### src/rtl/ts_pkg.sv
// Shared MPEG-2 TS constants, adaptation-field encodings and receiver FSM states.
package ts_pkg;

    localparam logic [7:0]  TS_SYNC_BYTE = 8'h47;
    localparam int          TS_PKT_LEN   = 188;
    localparam logic [12:0] TS_PID_NULL  = 13'h1FFF;

    typedef enum logic [1:0] {
        AFC_RESERVED = 2'b00,
        AFC_PAYLOAD  = 2'b01,
        AFC_ADAPT    = 2'b10,
        AFC_BOTH     = 2'b11
    } afc_t;

    typedef enum logic [1:0] {
        HUNT,
        VERIFY,
        LOCKED
    } state_t;

endpackage

### src/rtl/ts_packet_receiver_if.sv
// TS byte stream in, parsed header fields and QoS counters out; the source side is master.
interface ts_packet_receiver_if;
    import ts_pkg::*;

    logic        byte_valid;
    logic [7:0]  byte_data;
    logic [12:0] pid_sel;

    logic        locked;
    logic        pkt_start;
    logic        hdr_valid;
    logic [12:0] pkt_pid;
    logic [3:0]  pkt_cc;
    logic        pkt_tei;
    logic        pkt_pusi;
    afc_t        pkt_afc;
    logic        cc_err;
    logic [31:0] pkt_count;
    logic [31:0] cc_err_count;
    logic [15:0] sync_loss_count;

    modport master (
        output byte_valid, byte_data, pid_sel,
        input  locked, pkt_start, hdr_valid, pkt_pid, pkt_cc, pkt_tei, pkt_pusi,
               pkt_afc, cc_err, pkt_count, cc_err_count, sync_loss_count
    );

    modport slave (
        input  byte_valid, byte_data, pid_sel,
        output locked, pkt_start, hdr_valid, pkt_pid, pkt_cc, pkt_tei, pkt_pusi,
               pkt_afc, cc_err, pkt_count, cc_err_count, sync_loss_count
    );

endinterface

### src/rtl/ts_cc_checker.sv
// Continuity-counter check for one selected PID; cc_err registered 1 cycle after chk.
// No backpressure: one check per strobe.
module ts_cc_checker
    import ts_pkg::*;
(
    input  logic        clk,
    input  logic        reset,
    input  logic        chk,
    input  logic [12:0] pid,
    input  logic [12:0] pid_sel,
    input  logic [3:0]  cc,
    input  afc_t        afc,
    output logic        cc_err
);

    logic [12:0] pid_sel_q;
    logic        ref_vld;
    logic [3:0]  ref_cc;

    logic        sel_hit;
    logic        payload;
    logic        dup;
    logic        mismatch;
    logic [3:0]  exp_cc;

    always_comb begin
        sel_hit  = chk && (pid == pid_sel) && (pid_sel != TS_PID_NULL);
        payload  = (afc == AFC_PAYLOAD) || (afc == AFC_BOTH);
        exp_cc   = payload ? ref_cc + 4'd1 : ref_cc;
        dup      = payload && (cc == ref_cc);
        mismatch = ref_vld && (cc != exp_cc) && !dup;
    end

    always_ff @(posedge clk) begin
        if (reset) begin
            pid_sel_q <= '0;
            ref_vld   <= 1'b0;
            ref_cc    <= '0;
            cc_err    <= 1'b0;
        end else begin
            pid_sel_q <= pid_sel;
            cc_err    <= sel_hit && mismatch;
            if (sel_hit) begin
                ref_cc  <= cc;
                ref_vld <= 1'b1;
            end
            // a new selection invalidates whatever reference was being tracked
            if (pid_sel != pid_sel_q) begin
                ref_vld <= 1'b0;
            end
        end
    end

endmodule

### src/rtl/ts_packet_receiver.sv
// TS sync hunt/lock, 4-byte header parse and saturating QoS counters; outputs registered 1 cycle
// after the relevant byte is accepted. No backpressure: one byte per cycle when byte_valid.
module ts_packet_receiver
    import ts_pkg::*;
#(
    parameter int DATA_WIDTH   = 8,
    parameter int PKT_LEN      = TS_PKT_LEN,
    parameter int LOCK_COUNT   = 3,
    parameter int UNLOCK_COUNT = 3
) (
    input  logic                clk,
    input  logic                reset,
    ts_packet_receiver_if.slave ts
);

    localparam int IW = $clog2(PKT_LEN);
    localparam int GW = $clog2(LOCK_COUNT + 1);
    localparam int MW = $clog2(UNLOCK_COUNT + 1);
    localparam logic [IW-1:0]         IDX_LAST = IW'(PKT_LEN - 1);
    localparam logic [DATA_WIDTH-1:0] SYNC     = DATA_WIDTH'(TS_SYNC_BYTE);

    state_t        state, state_nxt;
    logic [IW-1:0] idx, idx_nxt;
    logic [GW-1:0] good, good_nxt;
    logic [MW-1:0] miss, miss_nxt;
    logic          pkt_ok, pkt_ok_nxt;
    logic          start_nxt;
    logic          loss_nxt;

    logic          acc;
    logic          is_sync;
    logic          parse;
    logic          hdr_chk;
    logic          tei_s;
    logic          pusi_s;
    logic [4:0]    pid_hi;
    logic [7:0]    pid_lo;
    logic          cc_err;

    assign acc       = ts.byte_valid;
    assign is_sync   = (ts.byte_data == SYNC);
    assign parse     = pkt_ok && (state == LOCKED);
    assign hdr_chk   = acc && parse && (idx == IW'(3));
    assign ts.locked = (state == LOCKED);
    assign ts.cc_err = cc_err;

    always_ff @(posedge clk) begin
        if (reset) begin
            state  <= HUNT;
            idx    <= '0;
            good   <= '0;
            miss   <= '0;
            pkt_ok <= 1'b0;
        end else begin
            state  <= state_nxt;
            idx    <= idx_nxt;
            good   <= good_nxt;
            miss   <= miss_nxt;
            pkt_ok <= pkt_ok_nxt;
        end
    end

    always_comb begin
        state_nxt  = state;
        idx_nxt    = idx;
        good_nxt   = good;
        miss_nxt   = miss;
        pkt_ok_nxt = pkt_ok;
        start_nxt  = 1'b0;
        loss_nxt   = 1'b0;
        if (acc) begin
            idx_nxt = (idx == IDX_LAST) ? '0 : idx + 1'b1;
            unique case (state)
                HUNT: begin
                    idx_nxt = '0;
                    if (is_sync) begin
                        idx_nxt   = IW'(1);
                        good_nxt  = GW'(1);
                        state_nxt = VERIFY;
                    end
                end
                VERIFY: begin
                    if (idx == '0) begin
                        if (!is_sync) begin
                            state_nxt = HUNT;
                            idx_nxt   = '0;
                        end else if (good == GW'(LOCK_COUNT - 1)) begin
                            // the packet completing lock is itself parsed
                            state_nxt  = LOCKED;
                            good_nxt   = GW'(LOCK_COUNT);
                            miss_nxt   = '0;
                            pkt_ok_nxt = 1'b1;
                            start_nxt  = 1'b1;
                        end else begin
                            good_nxt = good + 1'b1;
                        end
                    end
                end
                LOCKED: begin
                    if (idx == '0) begin
                        if (is_sync) begin
                            miss_nxt   = '0;
                            pkt_ok_nxt = 1'b1;
                            start_nxt  = 1'b1;
                        end else begin
                            pkt_ok_nxt = 1'b0;
                            miss_nxt   = miss + 1'b1;
                            if (miss == MW'(UNLOCK_COUNT - 1)) begin
                                state_nxt = HUNT;
                                idx_nxt   = '0;
                                loss_nxt  = 1'b1;
                            end
                        end
                    end
                end
                default: begin
                    state_nxt = HUNT;
                    idx_nxt   = '0;
                end
            endcase
        end
    end

    always_ff @(posedge clk) begin
        if (reset) begin
            ts.pkt_start       <= 1'b0;
            ts.hdr_valid       <= 1'b0;
            ts.pkt_pid         <= '0;
            ts.pkt_cc          <= '0;
            ts.pkt_tei         <= 1'b0;
            ts.pkt_pusi        <= 1'b0;
            ts.pkt_afc         <= AFC_RESERVED;
            ts.pkt_count       <= '0;
            ts.cc_err_count    <= '0;
            ts.sync_loss_count <= '0;
            tei_s              <= 1'b0;
            pusi_s             <= 1'b0;
            pid_hi             <= '0;
            pid_lo             <= '0;
        end else begin
            ts.pkt_start <= start_nxt;
            ts.hdr_valid <= 1'b0;
            if (loss_nxt && (ts.sync_loss_count != '1)) begin
                ts.sync_loss_count <= ts.sync_loss_count + 16'd1;
            end
            if (cc_err && (ts.cc_err_count != '1)) begin
                ts.cc_err_count <= ts.cc_err_count + 32'd1;
            end
            if (acc && parse) begin
                if (idx == IW'(1)) begin
                    tei_s  <= ts.byte_data[7];
                    pusi_s <= ts.byte_data[6];
                    pid_hi <= ts.byte_data[4:0];
                end else if (idx == IW'(2)) begin
                    pid_lo <= ts.byte_data[7:0];
                end else if (idx == IW'(3)) begin
                    ts.pkt_pid   <= {pid_hi, pid_lo};
                    ts.pkt_tei   <= tei_s;
                    ts.pkt_pusi  <= pusi_s;
                    ts.pkt_cc    <= ts.byte_data[3:0];
                    ts.pkt_afc   <= afc_t'(ts.byte_data[5:4]);
                    ts.hdr_valid <= 1'b1;
                    if (ts.pkt_count != '1) begin
                        ts.pkt_count <= ts.pkt_count + 32'd1;
                    end
                end
            end
        end
    end

    ts_cc_checker u_cc_checker (
        .clk     (clk),
        .reset   (reset),
        .chk     (hdr_chk),
        .pid     ({pid_hi, pid_lo}),
        .pid_sel (ts.pid_sel),
        .cc      (ts.byte_data[3:0]),
        .afc     (afc_t'(ts.byte_data[5:4])),
        .cc_err  (cc_err)
    );

endmodule

### src/flat_wrapper.sv
// flat-port wrapper written by rule: the top's interface ports become plain ports
module ts_packet_receiver_flat import ts_pkg::*;
#(
    parameter int DATA_WIDTH   = 8,
    parameter int PKT_LEN      = TS_PKT_LEN,
    parameter int LOCK_COUNT   = 3,
    parameter int UNLOCK_COUNT = 3
)
  (clk, reset, ts_byte_valid, ts_byte_data, ts_pid_sel, ts_locked, ts_pkt_start, ts_hdr_valid, ts_pkt_pid, ts_pkt_cc, ts_pkt_tei, ts_pkt_pusi, ts_pkt_afc, ts_cc_err, ts_pkt_count, ts_cc_err_count, ts_sync_loss_count);
  ts_packet_receiver_if ts_i ();
  input  logic clk;
  input  logic reset;
  input wire logic [$bits(ts_i.byte_valid)-1:0] ts_byte_valid;
  input wire logic [$bits(ts_i.byte_data)-1:0] ts_byte_data;
  input wire logic [$bits(ts_i.pid_sel)-1:0] ts_pid_sel;
  output wire logic [$bits(ts_i.locked)-1:0] ts_locked;
  output wire logic [$bits(ts_i.pkt_start)-1:0] ts_pkt_start;
  output wire logic [$bits(ts_i.hdr_valid)-1:0] ts_hdr_valid;
  output wire logic [$bits(ts_i.pkt_pid)-1:0] ts_pkt_pid;
  output wire logic [$bits(ts_i.pkt_cc)-1:0] ts_pkt_cc;
  output wire logic [$bits(ts_i.pkt_tei)-1:0] ts_pkt_tei;
  output wire logic [$bits(ts_i.pkt_pusi)-1:0] ts_pkt_pusi;
  output wire logic [$bits(ts_i.pkt_afc)-1:0] ts_pkt_afc;
  output wire logic [$bits(ts_i.cc_err)-1:0] ts_cc_err;
  output wire logic [$bits(ts_i.pkt_count)-1:0] ts_pkt_count;
  output wire logic [$bits(ts_i.cc_err_count)-1:0] ts_cc_err_count;
  output wire logic [$bits(ts_i.sync_loss_count)-1:0] ts_sync_loss_count;
  assign ts_i.byte_valid = ts_byte_valid;
  assign ts_i.byte_data = ts_byte_data;
  assign ts_i.pid_sel = ts_pid_sel;
  assign ts_locked = ts_i.locked;
  assign ts_pkt_start = ts_i.pkt_start;
  assign ts_hdr_valid = ts_i.hdr_valid;
  assign ts_pkt_pid = ts_i.pkt_pid;
  assign ts_pkt_cc = ts_i.pkt_cc;
  assign ts_pkt_tei = ts_i.pkt_tei;
  assign ts_pkt_pusi = ts_i.pkt_pusi;
  assign ts_pkt_afc = ts_i.pkt_afc;
  assign ts_cc_err = ts_i.cc_err;
  assign ts_pkt_count = ts_i.pkt_count;
  assign ts_cc_err_count = ts_i.cc_err_count;
  assign ts_sync_loss_count = ts_i.sync_loss_count;
  ts_packet_receiver #(.DATA_WIDTH(DATA_WIDTH), .PKT_LEN(PKT_LEN), .LOCK_COUNT(LOCK_COUNT), .UNLOCK_COUNT(UNLOCK_COUNT)) u_core (.clk(clk), .reset(reset), .ts(ts_i));
endmodule
### config.mk
export PLATFORM = asap7
export DESIGN_NAME = ts_packet_receiver_flat
export DESIGN_NICKNAME = d
export VERILOG_FILES = /design/src/rtl/ts_pkg.sv /design/src/rtl/ts_packet_receiver_if.sv /design/src/rtl/ts_cc_checker.sv /design/src/rtl/ts_packet_receiver.sv /design/src/flat_wrapper.sv
export SDC_FILE = /design/constraint.sdc
export NUM_CORES = 1
export LEC_CHECK = 0
export BUFFER_PORTS_ARGS = -buffer_cell BUFx3_ASAP7_75t_R
export CAP_MARGIN = 10
export CORE_ASPECT_RATIO = 0.9
export CORE_UTILIZATION = 45
export CORNER = TC
export CTS_BUF_LIST = BUFx16f_ASAP7_75t_R
export DETAILED_ROUTE_END_ITERATION = 10
export PLACE_DENSITY = 0.67
export SYNTH_ARGS = -nofsm -noshare
export SYNTH_HDL_FRONTEND = slang
export SYNTH_SLANG_ARGS = --single-unit
### constraint.sdc
# times in ps, capacitances in fF
create_clock -name clk -period 640 [get_ports clk]
set_input_delay 160 -clock clk [delete_from_list [all_inputs] [get_ports clk]]
set_output_delay 160 -clock clk [all_outputs]
set_load 2 [all_outputs]
* Yosys cells after proc, flatten, opt, wreduce, memory -nomap -nowiden
Index checks and enable logic that the tools add are counted.
** Operators by class
- $add $sub $neg :: 7
- Order comparisons :: 0
- Bitwise gates (word level) :: 4
- Divide/modulo/power cells :: 0
- Reduce and logical (&&, ||, !) cells :: 27
- Shift-type cells :: 0
- Mux-type cells :: 44
- Equality and inequality tests :: 27
- $mul :: 0
** Operator list (count)
- adder 32 x 1 -> 32 bit (second input constant) :: 2
- inequality test 32 bit (second input constant) :: 2
- 2-to-1 mux 8 bit :: 6
- 2-to-1 mux 2 bit :: 15
- case mux 8 bit (3 select lines) :: 1
- adder 16 x 1 -> 16 bit (second input constant) :: 1
- == test 8 x 2 -> 1 bit (second input constant) :: 2
- 2-to-1 mux 1 bit :: 16
- inequality test 16 bit (second input constant) :: 1
- == test 13 bit :: 1
- inequality test 13 bit :: 1
- inequality test 13 bit (second input constant) :: 1
- inequality test 2 x 1 -> 1 bit (second input constant) :: 6
- logical AND 1 bit :: 11
- AND reduction 5 bit :: 2
- adder 8 x 1 -> 8 bit (second input constant) :: 1
- == test 2 bit (second input constant) :: 4
- == test 8 x 1 -> 1 bit (second input constant) :: 1
- == test 8 x 7 -> 1 bit (second input constant) :: 1
- == test 8 bit (second input constant) :: 1
- zero test 8 bit :: 1
- case mux 2 bit (2 select lines) :: 2
- AND reduction 7 bit :: 1
- case mux 2 bit (3 select lines) :: 1
- other kinds (20) :: 28
** Word-level totals
- Memories kept :: 0
- Latch bits :: 0
- Bits in read-only memories :: 0
- Bits of input ports :: 24
- Bits in writable memories :: 0
- Register bits after elaboration :: 152
- Output and inout bits :: 105
- Logic and storage cells :: 132

* Logic depth before layout (Yosys ltp)
Gate-level depths: netlist of the first run.
- Depth in word-level cells :: 7
- Depth in mapped cells :: 9
- Gate-level depth less buffers :: 7

* Modules after synthesis
Synthesis of the first run repeated with hierarchy kept, for this count alone.
** Unflattened totals
- Cells, all modules :: 874
- Area total of the unflattened synthesis :: 111.347 um^2
** By module, submodules not included
- ts_packet_receiver :: area an instance 94.653 um^2, cells an instance 757, times used 1
- ts_cc_checker :: area an instance 16.694 um^2, cells an instance 117, times used 1

* Worst setup path after synthesis of the first run
No wires, ideal clock.
- Path kind :: input to register
- Start point :: input ts_byte_valid
- End point :: register, netlist name u_core.ts.pkt_count[4]
- Setup time :: 20.1 ps
- Path buffers :: 3
- Path slack :: 194.7 ps
- Arrival time :: 425.2 ps
- Cell stages on the path :: 9
- Cell sequence :: BUFx2 -> INVx1 -> OR5x1 -> OR2x2 -> BUFx3 -> AO21x1 -> BUFx3 -> OAI21x1 -> OA211x2
** Between the ends
- Word-level cells in the longest chain between the ends :: 2
** RTL lines
- from (decl) :: RTL line flat_wrapper.sv:13 : input wire logic [$bits(ts_i.byte_valid)-1:0] ts_byte_valid;
- logical AND 1 bit :: RTL line ts_packet_receiver.sv:149 : if (acc && parse) begin
- AND reduction 5 bit (no source line)
No other way between the ends.
A chain may end at the register's enable or synchronous reset.

* Final worst setup path of the first run
- Start point :: register u_core.state[1]
- End point :: output ts_locked
** Between the ends
- Word-level cells in the longest chain between the ends :: 1
** RTL lines
- from (decl) :: RTL line ts_packet_receiver.sv:22 : state_t state, state_nxt;
- from (signal assigned) :: RTL line ts_packet_receiver.sv:55 : state <= state_nxt;
- == test 2 bit :: RTL line ts_packet_receiver.sv:44 : assign ts.locked = (state == LOCKED);
- to (decl) :: RTL line flat_wrapper.sv:16 : output wire logic [$bits(ts_i.locked)-1:0] ts_locked;
No other way between the ends.

==> results of run 1 <==
[placed cells by master (no fill, tap or decap)]
cell,instances
OR3x1,54
XOR2x2,21
INVx2,3
DFFHQNx1,152
AO32x1,2
AND5x2,1
AO211x2,1
OA222x2,1
NOR2x1,21
NOR3x1,8
NAND2x1,66
AOI221x1,1
BUFx16f,20
XNOR2x2,25
OA221x2,1
OR4x1,33
AND5x1,5
OR5x1,15
BUFx10,1
OR2x2,23
AO221x1,3
AO22x1,1
AND4x1,28
INVx3,4
BUFx3,128
OA21x2,15
AOI21x1,12
AO21x1,32
AND3x1,44
NAND3x1,2
INVx6,2
OAI21x1,26
OAI22x1,2
OA211x2,58
AOI211x1,8
INVx5,1
AND2x2,37
INVx1,131
[area by class of cell]
type | count | area, sq um
clock buffer | 20 | 6.415
sequential | 152 | 44.32
tap | 108 | 3.149
fill | 1296 | 111.0
multi-input combinational | 546 | 58.13
clock inverter | 11 | 0.8165
timing repair buffer | 129 | 11.40
inverter | 130 | 5.715
[state kept, by name, indices dropped and copies added (netlist names), 4 cells and up]
register                       flops
u_core.pid_lo                      8
u_core.ts.cc_err_count            32
u_core.ts.pkt_count               32
u_core.pid_hi                      5
u_core.ts.pkt_pid                 13
u_core.idx                         8
u_core.u_cc_checker.ref_cc         4
u_core.u_cc_checker.pid_sel_q     13
u_core.ts.pkt_cc                   4
u_core.ts.sync_loss_count         16
[power breakdown]
group	total, mW	internal, mW	switching, mW
clock network	0.346	0.219	0.127
registers	0.286	0.285	0.000813
logic	0.0246	0.0113	0.0131
total	0.656	0.515	0.141
[logic make-up (layout without fill, tap and decap cells)]
family,count (synthesis),in the layout
and+or+nand+nor,337,337
buffers and inverters,168,290
DFF,152,152
xor gates and xnor gates,46,46
AOI/OAI and AO/OA,163,163
[routing by layer]
metal / up-vias / global-route usage [%] / routed length, microns / share of wire [%]
M1: 3203 / - / - / -
M7: - / 0 / 0 / 0
M3: 377 / 14.83 / 958 / 44
M6: 0 / 0 / 0 / 0
M5: 0 / 2.027 / 64 / 2.9
M2: 4240 / 21.15 / 980 / 45
M4: 83 / 2.647 / 166 / 7.6
[worst max path at each step]
| stage | start | endpoint | slack (ps) | cells after the start |
|---|---|---|---|---|
| global route | u_core.state[1] | ts_locked | 171 | 4 |
| detailed placement | ts_byte_valid | u_core.ts.pkt_pusi | 177 | 5 |
| CTS | u_core.state[1] | ts_locked | 184 | 4 |
| finish | u_core.state[1] | ts_locked | 183 | 4 |
| global placement | ts_byte_valid | u_core.ts.pkt_pusi | 180 | 5 |
| floorplan | ts_byte_valid | u_core.ts.pkt_count[4] | 195 | 9 |
[stage by stage]
stage	util [%]	worst slack, ps	instances	hold slack (ps)	area, sq um
5_1_grt	53.94	171.0	1096	55.76	130.0
3_3_place_gp	50.94	180.2	1065	52.92	122.7
4_1_cts	53.94	183.6	1096	53.56	130.0
6_report	53.94	183.2	1096	53.71	130.0
3_5_place_dp	50.94	176.9	1065	53.52	122.7
2_1_floorplan	-	194.7	866	50.50	111.0
==> metrics.yaml, run 1 <==
run_status:
  status: "complete, no violations"
logic_synthesis:
  synth_simple_gate_area_share_pct: 28.72
  ys_ff_latch: 152
  avgSynthCellArea_sq_um: 0.1282
  yosysSeqAreaShare_pct: 39.93
  synth_comb_area_leader: "simple AND/OR/NAND/NOR gates"
  synthArstFlopShare_pct: 0
  synthAdderAreaFrac_pct: 0
  ys_top_cells_by_area: "DFFHQNx1 40%, OA211x2 6.1%, NAND2x1 5.2%, INVx1 5.1%, OR3x1 4.3%"
  synth_top_cell_by_area: "DFFHQNx1"
  synth_most_common_cell: "DFFHQNx1"
  synthFlopType: "DFFHQNx1"
  synth-xor-area-share_pct: 6.646
  synth_nets: 890
  syn_area_sq_um: 111.0
  synth_cell_types: 34
  netlist_top_cells_count: "152 x DFFHQNx1, 130 x INVx1, 66 x NAND2x1"
  synth_warnings: 1
  synth_top_cell_area_share_pct: 39.93
  synth_compound_area_share_pct: 17.00
  syn_inst: 866
drt:
  wl_per_cell_microns: 1.981
  vias: 7903
  vias_per_cell: 7.211
  drc_errors: 0
  routed_wl_microns: 2171
  firstDrtPassIters: 4
  ant_nets: 0
  drtIter0Drc: 176
worst_setup_path:
  arrival_ps: 297
  cpMostUsedCell: "INVx1"
  timing.reg2reg.setup_slack_ps: 260
  path_class: "flip-flop to output pin"
  endpoint_kind: "output pin"
  reg2reg_depth: 6
  crit_fanout: 11
  slowest_delay_ps: 71
  critPathRequiredTime_ps: 480
  rr_endpoint: "u_core.ts.pkt_count[31]"
  cp_num_buf_inv: 3
  cp-start-kind: "flip-flop"
  crit_chain: "INVx1 > NAND2x1 > INVx1 > BUFx3"
  path_delay_family: "buffers and inverters"
  r2r-start: "u_core.ts.pkt_count[14]"
  cpMaxStageDelayCell: "DFFHQNx1"
sta:
  setup_viol: 0
  slew_headroom_pct: 24.81
  grt_setup_unrepaired: "no"
  period_needed_ps: 456.8
  post-route-period-util_pct: 71.37
  tightest_slew_ps: 240.6
  setup_tns_ps: 0
  hold_viol_final: 0
  drv_slew: 0
  skew_ps: 11.14
  fmax_ghz: 2.189
clock_network:
  cts_root_buffer: "BUFx16f"
  insertion_delay_ps: 63
  cts_buffers: 17
  post_cts_resized: 0
  cts_buffer_depth: 2
  cts_hold_buf: 0
  cts_setup_buffers: 0
  h-tree-depth: 4
  cts_tree: "done"
  clkSinkCount: 152
  path_clk_slew_ps: 12
placed_design:
  gp_congestion: 0.5602
  numPortBuffers: 128
  dp_hpwl_microns: 1581
min_path:
  min_from: "u_core.u_cc_checker.ref_vld"
  min_to: "u_core.u_cc_checker.ref_vld"
  holdPathStages: 1
  hold_path_class: "flip-flop to flip-flop"
global_routing:
  grt_pass1_wl_microns: 3405
  globalRouteTotalUtil_pct: 8.276
  overflow: 0
  grt_max_degree: 75
  grt_pass1_vias: 7097
pwr:
  ir_drop_v: 0.003032
  power_leakage_nw: 132.1
  total_power_mw: 0.6562
  p_per_area_nw_per_um2: 5050
floorplanning:
  initial_utilization_pct: 46.08
  fp-row-count: 54
  fp.dieW_microns: 18.56
  ios: 129
  die_area_sq_um: 313.6
  core-area_sq_um: 240.9
  die_h_microns: 16.90
job:
  max_cap_violations: 0
cells_and_area:
  area_growth_pct: 17.06
  drive_above_1_share_pct: 34.62
  diodes: 0
  nets: 1000
(Power assumes the default switching activity.)
==> run 2, diff against run 1 <==
--- a/config.mk
+++ b/config.mk
@@ -12,7 +12,7 @@
 export CORNER = TC
 export CTS_BUF_LIST = BUFx16f_ASAP7_75t_R
 export DETAILED_ROUTE_END_ITERATION = 10
-export PLACE_DENSITY = 0.67
+export PLACE_DENSITY = 0.69
 export SYNTH_ARGS = -nofsm -noshare
 export SYNTH_HDL_FRONTEND = slang
 export SYNTH_SLANG_ARGS = --single-unit
==> constraint.sdc (replaced) <==
# times in ps, capacitances in fF
create_clock -name clk -period 390 [get_ports clk]
set_input_delay 97.5 -clock clk [delete_from_list [all_inputs] [get_ports clk]]
set_output_delay 97.5 -clock clk [all_outputs]
set_load 2 [all_outputs]
==> run 2 against run 1 <==
Compared with the run above: die area unchanged; cell count grew 1.3%; hold slack worse by 1.5 ps; first-iteration DRC count is 22% higher; non-clock buffer count rose by 13; total power is 66% higher; largest cell class unchanged; clock skew is 4.4 ps lower.
==> metrics.yaml, run 2 (same netlist as run 1, synthesis figures left out) <==
sta:
  tightest_slew_ps: 122.9
  period_needed_ps: 372.4
  holdWs_ps: 52.23
  hold_viol_final: 0
  grt_setup_unrepaired: "no"
  setup_tns_ps: 0
  setup_viol: 0
  post-route-period-util_pct: 95.49
  drv_slew: 0
  skew_ps: 6.766
  slew_headroom_pct: 61.60
  fmax_ghz: 2.685
placed_design:
  gp_congestion: 0.5593
  dp_cells: 1078
  numPortBuffers: 128
  dp_hpwl_microns: 1637
  place_area_sq_um: 123.9
drt:
  drc_errors: 0
  vias: 8022
  wl_m4_microns: 166
  routed_wl_microns: 2243
  ant_nets: 0
  wl_per_cell_microns: 2.021
  drtIter0Drc: 215
  drt-m2-wl_microns: 985
  firstDrtPassIters: 3
  wl_m3_microns: 1009
  highest_layer: "M5"
  vias_per_cell: 7.227
clock_network:
  h-tree-depth: 4
  cts_buffers: 17
  insertion_delay_ps: 61
  cts_hold_buf: 0
  path_clk_slew_ps: 14
  cts_tree: "done"
  cts_root_buffer: "BUFx16f"
  cts_buffer_depth: 2
  clkSinkCount: 152
pwr:
  ir_drop_v: 0.006092
  sequentialPowerShare_pct: 42.9
  power_leakage_nw: 135.1
  power_frac_comb_pct: 3.8
  p_sw_share_pct: 22.17
  p_per_area_nw_per_um2: 8284
  clkPwrFrac_pct: 53.3
  power.internal_mw: 0.8500
  p_switching_mw: 0.2421
  total_power_mw: 1.092
floorplanning:
  ios: 129
  initial_utilization_pct: 46.08
  die_h_microns: 16.90
  die_area_sq_um: 313.6
  core-area_sq_um: 240.9
  fp-row-count: 54
  fp.dieW_microns: 18.56
global_routing:
  grt_max_degree: 80
  grt_pass1_wl_microns: 3584
  grt_pass1_vias: 7459
  overflow: 0
  globalRouteTotalUtil_pct: 8.706
min_path:
  hold_path_class: "flip-flop to flip-flop"
worst_setup_path:
  arrival_ps: 420
  endpoint_kind: "flip-flop"
  path_class: "flip-flop to flip-flop"
  critPathRequiredTime_ps: 438
  cp-start-kind: "flip-flop"
  crit_fanout: 13
cells_and_area:
  final_common_cell: "DFFHQNx1"
  area_growth_pct: 18.77
  diodes: 0
  drive_above_1_share_pct: 35.83
  final_cell_mix: "152 x DFFHQNx1, 140 x BUFx3, 129 x INVx1"
  fin_cells: 1110
  fin_area_sq_um: 131.8
  reg_top3: "u_core.ts.cc_err_count: 32 flops, u_core.ts.pkt_count: 32 flops, u_core.ts.sync_loss_count: 16 flops"
  nets: 1013
job:
  max_cap_violations: 0
run_status:
  status: "complete, no violations"
-- run 2: cell count changes in the layout (fill, tap and decap cells not counted), moves of 2 or more --
cell	before	now
CKINVDCx5p33	0	2
BUFx3	128	140
INVx5	1	4
INVx3	4	1
INVx1	131	129
INVx2	3	5
-- run 2: through the flow --
step                util (%)  setup WS [ps]
floorplan                  -          7.156
global placement       51.43          20.39
detailed placement     51.43          16.61
CTS                    54.70          9.451
global route           54.73          8.411
finish                 54.73          17.58
-- run 2: worst paths after layout --
| kind | startpoint | end | slack, ps | depth (start not counted) |
|---|---|---|---|---|
| setup / recovery | u_core.ts.pkt_count[14] | u_core.ts.pkt_count[31] | 18 | 6 |
| hold / removal | u_core.u_cc_checker.ref_vld | u_core.u_cc_checker.ref_vld | 52 | 1 |
| setup reg to reg | u_core.ts.pkt_count[14] | u_core.ts.pkt_count[31] | 18 | 6 |
| hold reg to reg | u_core.u_cc_checker.ref_vld | u_core.u_cc_checker.ref_vld | 52 | 1 |
-- run 2: critical path, stage by stage, from the launching register on --
cell and delay [ps]:
DFFHQNx1 63, OR5x1 63, OR2x2 36, OR5x1 60
OR4x1 80, OR3x1 42, AOI21x1 12
-- run 2: power groups by stage --
stage	Sequential, mW	Clock, mW	Combinational (mW)
final	0.468	0.583	0.0415
after global routing	0.467	0.605	0.0434
after CTS	0.469	0.589	0.0417
after detailed placement	0.481	0	0.0415
after global placement	0.481	0	0.0414
after floorplan	0.481	0	0.0287
-- run 2: layout make-up --
class | instances | area (sq um)
sequential | 152 | 44.32
tap | 108 | 3.149
timing repair buffer | 142 | 12.60
clock inverter | 12 | 1.443
inverter | 130 | 5.730
clock buffer | 20 | 6.415
fill | 1276 | 109.1
multi-input combinational | 546 | 58.19
-- run 2: metal layers --
layer	global-route usage (%)	up-vias
M6	0	0
M4	2.422	90
M1	-	3230
M7	0	-
M3	15.89	384
M2	21.73	4318
M5	2.695	0
-- run 2: timing repair --
action                                  CTS  global route
setup buffers                             0             0
endpoints found under the setup margin    1             1
gates resized for setup                   1             1
